===== src/rtl/ocp_pkg.sv =====
// ---------------------------------------------------------------------------
// ocp_pkg
// Shared OCP 2.2 definitions for the request-phase master controller:
//   - mcmd_e  : MCmd encodings (IDLE..BCST); the master FSM only ever issues
//               IDLE, WR and RD, and uses this type directly as its state.
//   - sresp_e : SResp encodings (NULL/DVA/FAIL/ERR).
//   - width defaults for address / data buses and the burst-length field.
// ---------------------------------------------------------------------------
package ocp_pkg;

  localparam int MADDR_WIDTH_DEF = 64;
  localparam int MDATA_WIDTH_DEF = 8;
  localparam int SDATA_WIDTH_DEF = 8;
  localparam int BURST_LEN_W     = 10;

  typedef enum logic [2:0] {
    MCMD_IDLE = 3'b000,
    MCMD_WR   = 3'b001,
    MCMD_RD   = 3'b010,
    MCMD_RDEX = 3'b011,
    MCMD_RDL  = 3'b100,
    MCMD_WRNP = 3'b101,
    MCMD_WRC  = 3'b110,
    MCMD_BCST = 3'b111
  } mcmd_e;

  typedef enum logic [1:0] {
    SRESP_NULL = 2'b00,
    SRESP_DVA  = 2'b01,
    SRESP_FAIL = 2'b10,
    SRESP_ERR  = 2'b11
  } sresp_e;

  localparam logic [2:0] BURST_SEQ_INCR = 3'b000;

endpackage


===== src/rtl/ocp_master_fsm.sv =====
// ---------------------------------------------------------------------------
// ocp_master_fsm
// OCP 2.2 master request-phase controller. Converts one-cycle bridge
// read/write pulses into OCP WR/RD commands with precise incrementing bursts,
// holding each request beat until SCmdAccept and flagging the final beat on
// MReqLast.
//
// Ports:
//   sys_clk, reset          system clock, asynchronous active-low reset
//   enable                  1 = new bridge requests may be accepted
//   address, write_data     bridge address / data, sampled live each beat
//   burst_length            beats in burst (0 treated as 1)
//   burst_seq               burst sequence; only INCR is implemented
//   burst_single_req        1 = whole burst issued as a single request beat
//   read_request,
//   write_request           one-cycle start pulses (write wins if both)
//   SCmdAccept              slave accepts the current request beat
//   SData, SResp            slave response (monitored only)
//   Clk, EnableClk          OCP clock (= sys_clk) and constant clock enable
//   MCmd                    registered command = FSM state
//   MAddr, MData,
//   MBurstLength            request fields, zero while idle
//   MReqLast                current beat is the last request beat
// ---------------------------------------------------------------------------
module ocp_master_fsm
  import ocp_pkg::*;
#(
  parameter int MADDR_WIDTH = MADDR_WIDTH_DEF,
  parameter int MDATA_WIDTH = MDATA_WIDTH_DEF,
  parameter int SDATA_WIDTH = SDATA_WIDTH_DEF
) (
  input  logic                   sys_clk,
  input  logic                   reset,
  input  logic                   enable,
  input  logic [MADDR_WIDTH-1:0] address,
  input  logic [BURST_LEN_W-1:0] burst_length,
  input  logic [2:0]             burst_seq,
  input  logic                   burst_single_req,
  input  logic                   read_request,
  input  logic                   write_request,
  input  logic [MDATA_WIDTH-1:0] write_data,
  input  logic                   SCmdAccept,
  input  logic [SDATA_WIDTH-1:0] SData,
  input  logic [1:0]             SResp,
  output logic                   Clk,
  output logic                   EnableClk,
  output logic [MADDR_WIDTH-1:0] MAddr,
  output logic [BURST_LEN_W-1:0] MBurstLength,
  output logic [2:0]             MCmd,
  output logic [MDATA_WIDTH-1:0] MData,
  output logic                   MReqLast
);

  mcmd_e                  state;
  logic [BURST_LEN_W-1:0] cnt;
  logic [BURST_LEN_W-1:0] load_cnt;
  logic                   busy;

  // Responses are consumed downstream and the burst sequence is always
  // treated as INCR, so these inputs intentionally do not steer the FSM.
  logic unused_inputs;
  assign unused_inputs = ^{burst_seq, SData, SResp};

  // A single-request burst, or a zero length, is one request beat.
  assign load_cnt = (burst_single_req || (burst_length == '0))
                    ? BURST_LEN_W'(1) : burst_length;

  assign busy = (state != MCMD_IDLE);

  always_ff @(posedge sys_clk or negedge reset) begin
    if (!reset) begin
      state <= MCMD_IDLE;
      cnt   <= '0;
    end else begin
      case (state)
        MCMD_IDLE: begin
          if (enable && write_request) begin
            state <= MCMD_WR;
            cnt   <= load_cnt;
          end else if (enable && read_request) begin
            state <= MCMD_RD;
            cnt   <= load_cnt;
          end
        end
        MCMD_WR, MCMD_RD: begin
          // A command once presented cannot be withdrawn, so enable and
          // further requests are ignored until the last beat is accepted.
          if (SCmdAccept) begin
            if (cnt == BURST_LEN_W'(1)) begin
              state <= MCMD_IDLE;
              cnt   <= '0;
            end else begin
              cnt <= cnt - BURST_LEN_W'(1);
            end
          end
        end
        default: begin
          state <= MCMD_IDLE;
          cnt   <= '0;
        end
      endcase
    end
  end

  // Request fields follow the live bridge inputs and collapse to zero when
  // idle; because they derive from state, async reset clears them at once.
  always_comb begin
    MAddr        = '0;
    MBurstLength = '0;
    MData        = '0;
    if (busy) begin
      MAddr        = address;
      MBurstLength = burst_length;
      if (state == MCMD_WR) MData = write_data;
    end
  end

  assign MCmd      = state;
  assign MReqLast  = busy && (cnt == BURST_LEN_W'(1));
  assign Clk       = sys_clk;
  assign EnableClk = 1'b1;

endmodule


===== config.mk =====
export PLATFORM = ihp-sg13g2
export DESIGN_NAME = ocp_master_fsm
export DESIGN_NICKNAME = d
export VERILOG_FILES = /design/src/rtl/ocp_pkg.sv /design/src/rtl/ocp_master_fsm.sv
export SDC_FILE = /design/constraint.sdc
export NUM_CORES = 1
export LEC_CHECK = 0
export BUFFER_PORTS_ARGS = -buffer_cell sg13g2_buf_2
export CORE_ASPECT_RATIO = 1.75
export CORE_MARGIN = 22
export CORE_UTILIZATION = 34
export CTS_CLUSTER_SIZE = 5
export DETAILED_ROUTE_END_ITERATION = 16
export PLACE_DENSITY = 0.75
export SYNTH_ARGS = -nofsm -noshare
export SYNTH_HDL_FRONTEND = slang
export SYNTH_SLANG_ARGS = --single-unit

===== constraint.sdc =====
create_clock -name sys_clk -period 1.2 [get_ports sys_clk]
set_clock_uncertainty 0.05 [all_clocks]
set_input_delay 0 -clock sys_clk [delete_from_list [all_inputs] [get_ports sys_clk]]
set_output_delay 0 -clock sys_clk [all_outputs]
set_load 0.01 [all_outputs]

==> metrics.md, run 1 <==
| Metric | Value |
|---|---|
| DIE WIDTH | `108 µm` |
| Grt ovf | `0` |
| Pins over their fanout limit | `0` |
| FF-to-FF setup slack | `0.09 ns` |
| Post-synthesis cell area | `0.00245 mm²` |
| Die area | `0.0169 mm²` |
| ANT nets after route | `0` |
| Ant diodes | `0` |
| DRC viols | `0` |
| Slew @ Worst Pin | `0.210 ns` |
| Comb pwr share | `66.5%` |
| Finish-stage setup viols | `0` |
| R2R Path End | `MCmd[0]$_DFFE_PN0P_` |
| Clock slew seen by the registers of the worst setup and hold paths | `0.04 ns` |
| Syn avg cell area | `11.8 µm²` |
| Vias in the first global route | `1995` |
| Netlist cell types | `30` |
| Status | `completed` |
| CP max FO | `6` |
| TritonCTS clock tree | `done` |
| CP required | `1.20 ns` |
| Via density | `4.99` |
| Worst Hold Depth | `3` |
| RSZ-0062 raised after global routing | `no` |
| Largest net degree at the start of global routing | `9` |
| Wire length per cell | `26.6 µm` |
| Tapcells | `0` |
| R2R cell count | `4` |
| Router iterations before antenna repair | `4` |
| Layout area overhead | `71.4%` |
| Port bufs | `174` |
| Worst slew margin | `91.6%` |
| Iteration-0 DRC Markers | `84` |
| Worst hold slack | `0.0198 ns` |
| Routability Congestion | `0.691` |
| CTS root buf | `buf_4` |
| Critical Path End | `MCmd[0]$_DFFE_PN0P_` |
| Global-route wire length before repair | `15.3 mm` |
| Layout Utilization | `60.0%` |
| Max-cap viol count | `0` |
| Sequential fraction of the synthesis area | `24.0%` |
| Initial antenna violation count | `0` |
| Starting Density | `35.0%` |
| Clock power share | `6.6%` |
| Commonest cells after routing, fill and taps aside | `183 x buf_2, 75 x nor2b_1, 24 x buf_1` |
| Worst-Skew Late Latency | `0.17 ns` |
| Ports | `190` |
| Psw | `1.44 mW` |
| DR vias | `2006` |
| Slew Viols, Final | `0` |
| Total GRT Usage | `8.44%` |
| Final hold violation count | `0` |
| Worst setup EP type | `flip-flop` |
| Syn_nets | `309` |
| Fraction of layout cells with a size suffix above 1 | `47.8%` |
| Pint | `1.93 mW` |
| Std cell rows | `29` |
| Hold Path Class | `input pin to flip-flop` |
| H-tree Lvls | `1` |
| Worst setup SP type | `flip-flop` |
| Placed wire-length estimate | `9.67 mm` |
| Drt total wl | `10.7 mm` |
| Critical R2R Launch | `MCmd[0]$_DFFE_PN0P_` |
| Post-Syn Instances | `207` |
| Nets | `505` |
| Post-route setup TNS | `0 ns` |
| Switching Share | `42.7%` |
| Final min period | `1.11 ns` |
| Register bit count reported by yosys | `12` |
| Cts bufs inserted | `3` |
| Ys Warns | `1` |
| Maximum clock frequency | `898 MHz` |
| P_leak | `198 nW` |
| Die height | `156 µm` |
| Core area | `0.00700 mm²` |
| Sequential power share | `26.9%` |
| Power per Cell Area | `803 mW/mm²` |
| Kind of critical path | `flip-flop to flip-flop` |
| Beginning of the critical path | `MCmd[0]$_DFFE_PN0P_` |
| Commonest non-fill, non-tap cell in the layout | `buf_2` |
| CTS Buffer Depth | `2` |
| Arr. time, crit path | `1.11 ns` |
| Post-route clock period utilization | `92.8%` |
| Worst vdd ir | `4630 µV` |
==> cells by family after synthesis <==
family	count (synthesis)	synth area share (%)
and+or+nand+nor	122	46.4
muxes	1	0.740
buffers and inverters	28	9.77
AOI/OAI and AO/OA	39	16.7
DFF	12	24.0
other	2	0.592
xor gates and xnor gates	3	1.78
==> sequential cells by signal, summed over array words and instances (netlist names) <==
name,flops
cnt,10
MCmd,2
==> area by class of cell <==
type	count	area, µm²
repair buffers	208	1870
fillers	433	2800
multi-input cells	165	1620
flip-flops and latches	12	590
clock buffers	5	61.7
inverters	10	54.4
tie cells	2	14.5
==> layer usage <==
layer,track usage (%),wire [µm],vias up
Metal1,-,-,1069
Metal2,22.3,5790,893
Metal3,12.8,4760,44
Metal4,0,167,0
Metal5,0,0,-
==> stage by stage <==
stage,std cells,power [mW],area (µm²),worst slack [ns]
2_1_floorplan,207,2.17,2450,0.191
3_3_place_gp,393,3.10,4070,0.129
3_5_place_dp,393,3.13,4070,0.109
4_1_cts,400,3.34,4170,0.0268
5_1_grt,402,3.64,4200,0.00110
6_report,402,3.38,4200,0.0859
==> repair_timing <==
item	CTS	global route
gates resized for setup	2	6
setup buffers	0	2
gates cloned	0	0
hold endpoints to repair	5	0
endpoints found under the setup margin	26	44
pin swaps	0	1
hold buffers	3	0
==> how the worst min path moves through the flow <==
| stage | startpoint | end | slack [ns] |
|---|---|---|---|
| 2_1_floorplan | sys_clk | Clk | 0.02 |
| 3_3_place_gp | sys_clk | Clk | 0.01 |
| 3_5_place_dp | sys_clk | Clk | 0.01 |
| 4_1_cts | burst_length[4] | cnt[4]$_DFFE_PN0P_ | 0.01 |
| 5_1_grt | burst_length[2] | cnt[2]$_DFFE_PN0P_ | 0.03 |
| 6_report | burst_length[4] | cnt[4]$_DFFE_PN0P_ | 0.02 |
==> power groups by stage <==
stage               clock (mW)  combinational, mW  sequential, mW
CTS                      0.226               2.21           0.905
finish                   0.222               2.25           0.908
global route             0.245               2.47           0.925
detailed placement      0.0284               2.19           0.909
floorplan               0.0218               1.28           0.867
global placement        0.0284               2.17           0.907
==> critical path, cell delays in order, from the launching register on <==
cell	delay, ns
dfrbpq_1	0.24
buf_1	0.14
nand3b_1	0.10
dlygate4sd3_1	0.39
a21oi_1	0.07
==> cell usage after synthesis <==
| cell | number | share of area, % |
|---|---|---|
| a21o_1 | 8 | 4.1 |
| a21oi_1 | 4 | 1.5 |
| a221oi_1 | 2 | 1.2 |
| a22oi_1 | 9 | 4.0 |
| and2_1 | 11 | 4.1 |
| and4_1 | 2 | 1.2 |
| buf_1 | 12 | 3.6 |
| buf_2 | 3 | 1.1 |
| buf_8 | 3 | 2.9 |
| dfrbpq_1 | 12 | 24 |
| inv_1 | 10 | 2.2 |
| mux2_1 | 1 | 0.74 |
| nand2_1 | 5 | 1.5 |
| nand2b_1 | 2 | 0.74 |
| nand3_1 | 3 | 1.1 |
| nand3b_1 | 1 | 0.52 |
| nand4_1 | 2 | 0.89 |
| nor2_1 | 10 | 3.0 |
| nor2b_1 | 76 | 28 |
| nor3_1 | 3 | 1.1 |
| nor3_2 | 1 | 0.67 |
| nor4_1 | 1 | 0.44 |
| nor4_2 | 2 | 1.8 |
| o21ai_1 | 16 | 5.9 |
| or2_1 | 2 | 0.74 |
| or4_1 | 1 | 0.59 |
| tiehi | 1 | 0.30 |
| tielo | 1 | 0.30 |
| xnor2_1 | 1 | 0.59 |
| xor2_1 | 2 | 1.2 |
No activity file was read; power rests on OpenSTA's default activity.
==> run 2: changes to the inputs <==
--- a/constraint.sdc
+++ b/constraint.sdc
@@ -4,2 +4,2 @@
 set_output_delay 0 -clock sys_clk [all_outputs]
-set_load 0.01 [all_outputs]
+set_load 0.02 [all_outputs]
==> run 2 against run 1 <==
  * Worst setup slack worse by 0.0073 ns
  * Die area is the same
  * Non-clock buffer count fell by 2
  * Sequential cell count is the same
  * Critical path type is now flip-flop to output port
  * Register-to-register slack barely moved
  * Critical path depth up 3
  * First-iteration DRC count shrank 2.4%
==> metrics.md, run 2 (same netlist as run 1, synthesis figures left out) <==
| Metric | Value |
|---|---|
| Iteration-0 DRC Markers | `82` |
| Top reg by flops | `cnt` |
| Layout area overhead | `71.1%` |
| CTS Buffer Depth | `2` |
| Hold EP | `cnt[5]$_DFFE_PN0P_` |
| Worst Hold Depth | `3` |
| Worst setup SP type | `flip-flop` |
| H-tree Lvls | `1` |
| Pint | `1.94 mW` |
| Footprint of the multi-input gates | `0.00162 mm²` |
| Hold Path Origin | `burst_length[5]` |
| Slew @ Worst Pin | `0.209 ns` |
| Metal3 Wirelength | `4.78 mm` |
| Switching Share | `47.1%` |
| Die height | `156 µm` |
| Core area | `0.00700 mm²` |
| Kind of critical path | `flip-flop to output port` |
| Ant diodes | `0` |
| R2R cell count | `5` |
| Commonest non-fill, non-tap cell in the layout | `buf_2` |
| Arr. time, crit path | `1.07 ns` |
| R2R Path End | `cnt[4]$_DFFE_PN0P_` |
| CTS root buf | `buf_4` |
| Std cell rows | `29` |
| DIE WIDTH | `108 µm` |
| Largest register FFs | `10` |
| Power per Cell Area | `874 mW/mm²` |
| Global-route wire length before repair | `15.0 mm` |
| Via density | `4.94` |
| CP required | `1.15 ns` |
| Clock slew seen by the registers of the worst setup and hold paths | `0.04 ns` |
| P_leak | `196 nW` |
| Initial antenna violation count | `0` |
| DR vias | `1976` |
| Worst vdd ir | `9510 µV` |
| Worst setup EP type | `output port` |
| Routability Congestion | `0.667` |
| Drt total wl | `10.8 mm` |
| Metal2 Routed Length | `5.79 mm` |
| Total GRT Usage | `8.43%` |
| Comb pwr share | `68.7%` |
| ANT nets after route | `0` |
| Pwr Total | `3.67 mW` |
| Router iterations before antenna repair | `4` |
| Ports | `190` |
| Finish-stage setup viols | `0` |
| Worst-Skew Late Latency | `0.17 ns` |
| Clock power share | `6.4%` |
| FF-to-FF setup slack | `0.10 ns` |
| Hold Path Class | `input pin to flip-flop` |
| Commonest cells after routing, fill and taps aside | `186 x buf_2, 75 x nor2b_1, 19 x buf_1` |
| Wire length per cell | `26.9 µm` |
| Grt ovf | `0` |
| Sequential power share | `24.9%` |
| Slew Viols, Final | `0` |
| Fraction of layout cells with a size suffix above 1 | `49.0%` |
| RSZ-0062 raised after global routing | `no` |
| Final hold violation count | `0` |
| Starting Density | `35.0%` |
| Die area | `0.0169 mm²` |
| Post-Layout Inst Area | `0.00419 mm²` |
| Tapcells | `0` |
| Critical R2R Launch | `cnt[0]$_DFFE_PN0P_` |
| DRC viols | `0` |
| Pins over their fanout limit | `0` |
| Status | `completed` |
| Largest net degree at the start of global routing | `9` |
| Filler cell count | `438` |
| Port bufs | `174` |
| Worst slew margin | `91.7%` |
| Placed wire-length estimate | `9.78 mm` |
| Final min period | `1.12 ns` |
| TritonCTS clock tree | `done` |
| Psw | `1.73 mW` |
| Seq. cell area | `591 µm²` |
| Vias in the first global route | `2002` |
| CP max FO | `8` |
| Nets | `503` |
| Cts bufs inserted | `3` |
| Post-route clock period utilization | `93.4%` |
| Post-route setup TNS | `0 ns` |
| Max-cap viol count | `0` |
| Post-DP Area | `0.00407 mm²` |
| Maximum clock frequency | `892 MHz` |
| DR WL Metal4 | `192 µm` |
==> run 2: changes by cell type in the layout (fill, tap and decap cells not counted), sizes merged <==
cell	previous run	this run
buf	210	208
==> run 2: area by class of cell <==
type                    count  area share (%)
flip-flops and latches     12            14.1
multi-input cells         165            38.5
repair buffers            206            44.2
inverters                  10            1.30
clock buffers               5            1.47
tie cells                   2           0.346
==> run 2: layer usage <==
metal | up-vias | share of wire (%) | track usage [%]
Metal5 | - | 0 | 0
Metal4 | 0 | 1.8 | 0.352
Metal3 | 38 | 44 | 13.1
Metal2 | 872 | 54 | 21.6
Metal1 | 1066 | - | -
==> run 2: per-stage QoR <==
step           instances  hold WS [ns]  utilization [%]  worst slack [ns]
2_1_floorplan        207        0.0455                -             0.147
3_3_place_gp         392        0.0261             58.1             0.133
3_5_place_dp         392        0.0261             58.1            0.0928
4_1_cts              399        0.0178             59.7            0.0242
5_1_grt              400        0.0293             59.9            0.0101
6_report             400        0.0212             59.9            0.0786
==> run 2: how the worst max path moves through the flow <==
stage / depth (start not counted) / slack (ns) / to / startpoint
after floorplan: 7 / 0.15 / cnt[7]$_DFFE_PN0P_ / MCmd[0]$_DFFE_PN0P_
after global placement: 5 / 0.13 / MCmd[0]$_DFFE_PN0P_ / cnt[0]$_DFFE_PN0P_
after detailed placement: 5 / 0.09 / MCmd[0]$_DFFE_PN0P_ / cnt[0]$_DFFE_PN0P_
after CTS: 5 / 0.02 / MReqLast / cnt[0]$_DFFE_PN0P_
after global routing: 7 / 0.01 / MBurstLength[9] / MCmd[0]$_DFFE_PN0P_
final: 7 / 0.08 / MBurstLength[9] / MCmd[0]$_DFFE_PN0P_
==> run 2: worst max-delay path, stage by stage, from the launching register on <==
cell	delay [ns]
dfrbpq_2	0.22
nor2_2	0.08
buf_2	0.12
buf_2	0.13
buf_1	0.10
buf_2	0.10
nor2b_1	0.04
buf_2	0.10
==> run 2: power by group through the flow <==
stage	logic (mW)	clock network, mW	registers (mW)
3_3_place_gp	2.46	0.0408	0.904
2_1_floorplan	1.55	0.0342	0.874
6_report	2.52	0.233	0.914
3_5_place_dp	2.49	0.0408	0.918
4_1_cts	2.51	0.238	0.918
5_1_grt	2.73	0.258	0.933
==> run 2: repair_timing <==
action                                 4_1_cts  5_1_grt
setup buffers                                0        1
setup endpoints to repair                   14       27
pin swaps                                    0        1
gates resized for setup                      4        4
endpoints found under the hold margin        5        0
hold buffers                                 3        0
==> run 3: changes to the inputs <==
- CORE_UTILIZATION: 34 -> 36
- PLACE_DENSITY: 0.75 -> 0.79
==> run 3 against run 2 <==
  * Die area fell by 3.7%
  * First-iteration DRC count rose by 3.7%
  * Core utilization rose by 4.4 points
  * Final area rose by 0.56%
  * Clock power rose by 2%
==> metrics.md, run 3 (same netlist as run 1, synthesis figures left out) <==
| Metric | Value |
|---|---|
| DR vias | `1943` |
| CP required | `1.15 ns` |
| Ports | `190` |
| Layout area overhead | `72.1%` |
| Vias in the first global route | `1941` |
| Starting Density | `37.4%` |
| Fraction of layout cells with a size suffix above 1 | `49.4%` |
| Worst setup SP type | `flip-flop` |
| Max-cap viol count | `0` |
| Core area | `0.00655 mm²` |
| Via density | `4.87` |
| ANT nets after route | `0` |
| Status | `completed` |
| Tapcells | `0` |
| Clock slew seen by the registers of the worst setup and hold paths | `0.05 ns` |
| Sequential power share | `24.6%` |
| Placed wire-length estimate | `9.53 mm` |
| DR WL Metal4 | `114 µm` |
| Finish-stage setup viols | `0` |
| Commonest cells after routing, fill and taps aside | `184 x buf_2, 76 x nor2b_1, 16 x o21ai_1, 16 x buf_1, 11 x and2_1` |
| Routability Congestion | `0.675` |
| Comb pwr share | `69.1%` |
| DIE WIDTH | `106 µm` |
| Post-Layout Inst Area | `0.00422 mm²` |
| Pint | `2.00 mW` |
| Kind of critical path | `flip-flop to output port` |
| Largest register FFs | `10` |
| Post-route clock period utilization | `94.8%` |
| CTS Buffer Depth | `2` |
| Hold Path Class | `input pin to flip-flop` |
| Power per Cell Area | `883 mW/mm²` |
| Grt ovf | `0` |
| TritonCTS clock tree | `done` |
| Port bufs | `174` |
| Metal3 Wirelength | `4.49 mm` |
| Final min period | `1.14 ns` |
| Worst slew margin | `90.3%` |
| Arr. time, crit path | `1.09 ns` |
| Kind of cell adding the most delay to the critical path | `buffers and inverters` |
| Drt total wl | `10.5 mm` |
| Maximum clock frequency | `879 MHz` |
| Max incr delay on CP | `0.22 ns` |
| Switching Share | `46.4%` |
| Final hold violation count | `0` |
| Iteration-0 DRC Markers | `85` |
| Initial antenna violation count | `0` |
| Std cell rows | `28` |
| Top reg by flops | `cnt` |
| Metal2 Routed Length | `5.87 mm` |
| Router iterations before antenna repair | `4` |
| Wire length per cell | `26.3 µm` |
| Worst setup EP type | `output port` |
| Clock power share | `6.4%` |
| Slew Viols, Final | `0` |
| DRC viols | `0` |
| H-tree Lvls | `1` |
| Cts bufs inserted | `3` |
| CP cell instances | `nor2_2, buf_2, buf_1, buf_1, nor2b_1, buf_2` |
| Global-route wire length before repair | `14.7 mm` |
| Post-DP Area | `0.00407 mm²` |
| CP max FO | `8` |
| Die area | `0.0163 mm²` |
| Commonest non-fill, non-tap cell in the layout | `buf_2` |
| Buf+Inv Stages, Crit Path | `4` |
| P_leak | `172 nW` |
| Nets | `502` |
| Largest net degree at the start of global routing | `9` |
| Pins over their fanout limit | `0` |
| Total GRT Usage | `8.73%` |
| Dpl ws | `0.0467 ns` |
| CTS root buf | `buf_4` |
| Slew @ Worst Pin | `0.242 ns` |
| Die height | `153 µm` |
| Ant diodes | `0` |
| Final worst slack | `0.0621 ns` |
| Worst-Skew Late Latency | `0.17 ns` |
| Worst vdd ir | `5550 µV` |
| CP max-delay cell | `dfrbpq_2` |
| RSZ-0062 raised after global routing | `yes` |
| Psw | `1.73 mW` |
run 3: cell count changes in the layout (fill, tap and decap cells not counted):
| cell | delta |
|---|---|
| buf_8 | +1 |
| nor2b_2 | -1 |
| buf_2 | -2 |
| nor2b_1 | +1 |
| buf_4 | +3 |
| buf_1 | -3 |
run 3: layout make-up:
cell class	count	area, µm²
fill	392	2340
inverter	10	54.4
sequential	12	591
tie	2	14.5
multi-input combinational	165	1610
timing repair buffer	205	1880
clock buffer	5	61.7
run 3: layer usage:
layer	global-route usage [%]	share of wire (%)	up-vias
Metal1	-	-	1063
Metal2	22.8	56	851
Metal3	13.2	43	29
Metal4	0	1.1	0
Metal5	0	0	-
run 3: repair_timing:
| action | in CTS | in global routing |
|---|---|---|
| gates resized for setup | 4 | 7 |
| hold buffers | 3 | 0 |
| setup endpoints to repair | 40 | 43 |
| endpoints found under the hold margin | 5 | 0 |
| setup buffers | 0 | 2 |
| pin swaps | 0 | 1 |
run 3: tightest hold or removal path: stages:
cell,delay (ns)
buf_2,0.07
a22oi_1,0.08
o21ai_1,0.06
run 3: power groups by stage:
stage,Clock (mW),Sequential (mW),Combinational [mW]
after CTS,0.241,0.916,2.53
after floorplan,0.0342,0.874,1.55
final,0.237,0.916,2.57
after global routing,0.259,0.933,2.79
after global placement,0.0408,0.909,2.47
after detailed placement,0.0408,0.918,2.51
run 3: final timing paths:
check | start | end | slack, ns | cells after the start
max | MCmd[1]$_DFFE_PN0P_ | MAddr[1] | 0.06 | 6
min | burst_length[5] | cnt[5]$_DFFE_PN0P_ | 0.02 | 3
max reg2reg | MCmd[0]$_DFFE_PN0P_ | cnt[6]$_DFFE_PN0P_ | 0.13 | 6
min reg2reg | cnt[9]$_DFFE_PN0P_ | cnt[9]$_DFFE_PN0P_ | 0.25 | 2
max in group asynchronous | reset | cnt[0]$_DFFE_PN0P_ | 0.48 | 3
min in group asynchronous | reset | cnt[6]$_DFFE_PN0P_ | 0.34 | 2
run 3: per-stage QoR:
step	cells	hold WS [ns]	util [%]	TNS, ns	power (mW)
floorplan	207	0.0455	-	0	2.46
global placement	389	0.0261	62.0	0	3.42
detailed placement	390	0.0261	62.2	0	3.47
CTS	397	0.0168	63.8	-0.220	3.69
global route	399	0.0284	64.4	-0.277	3.99
finish	399	0.0178	64.4	0	3.73
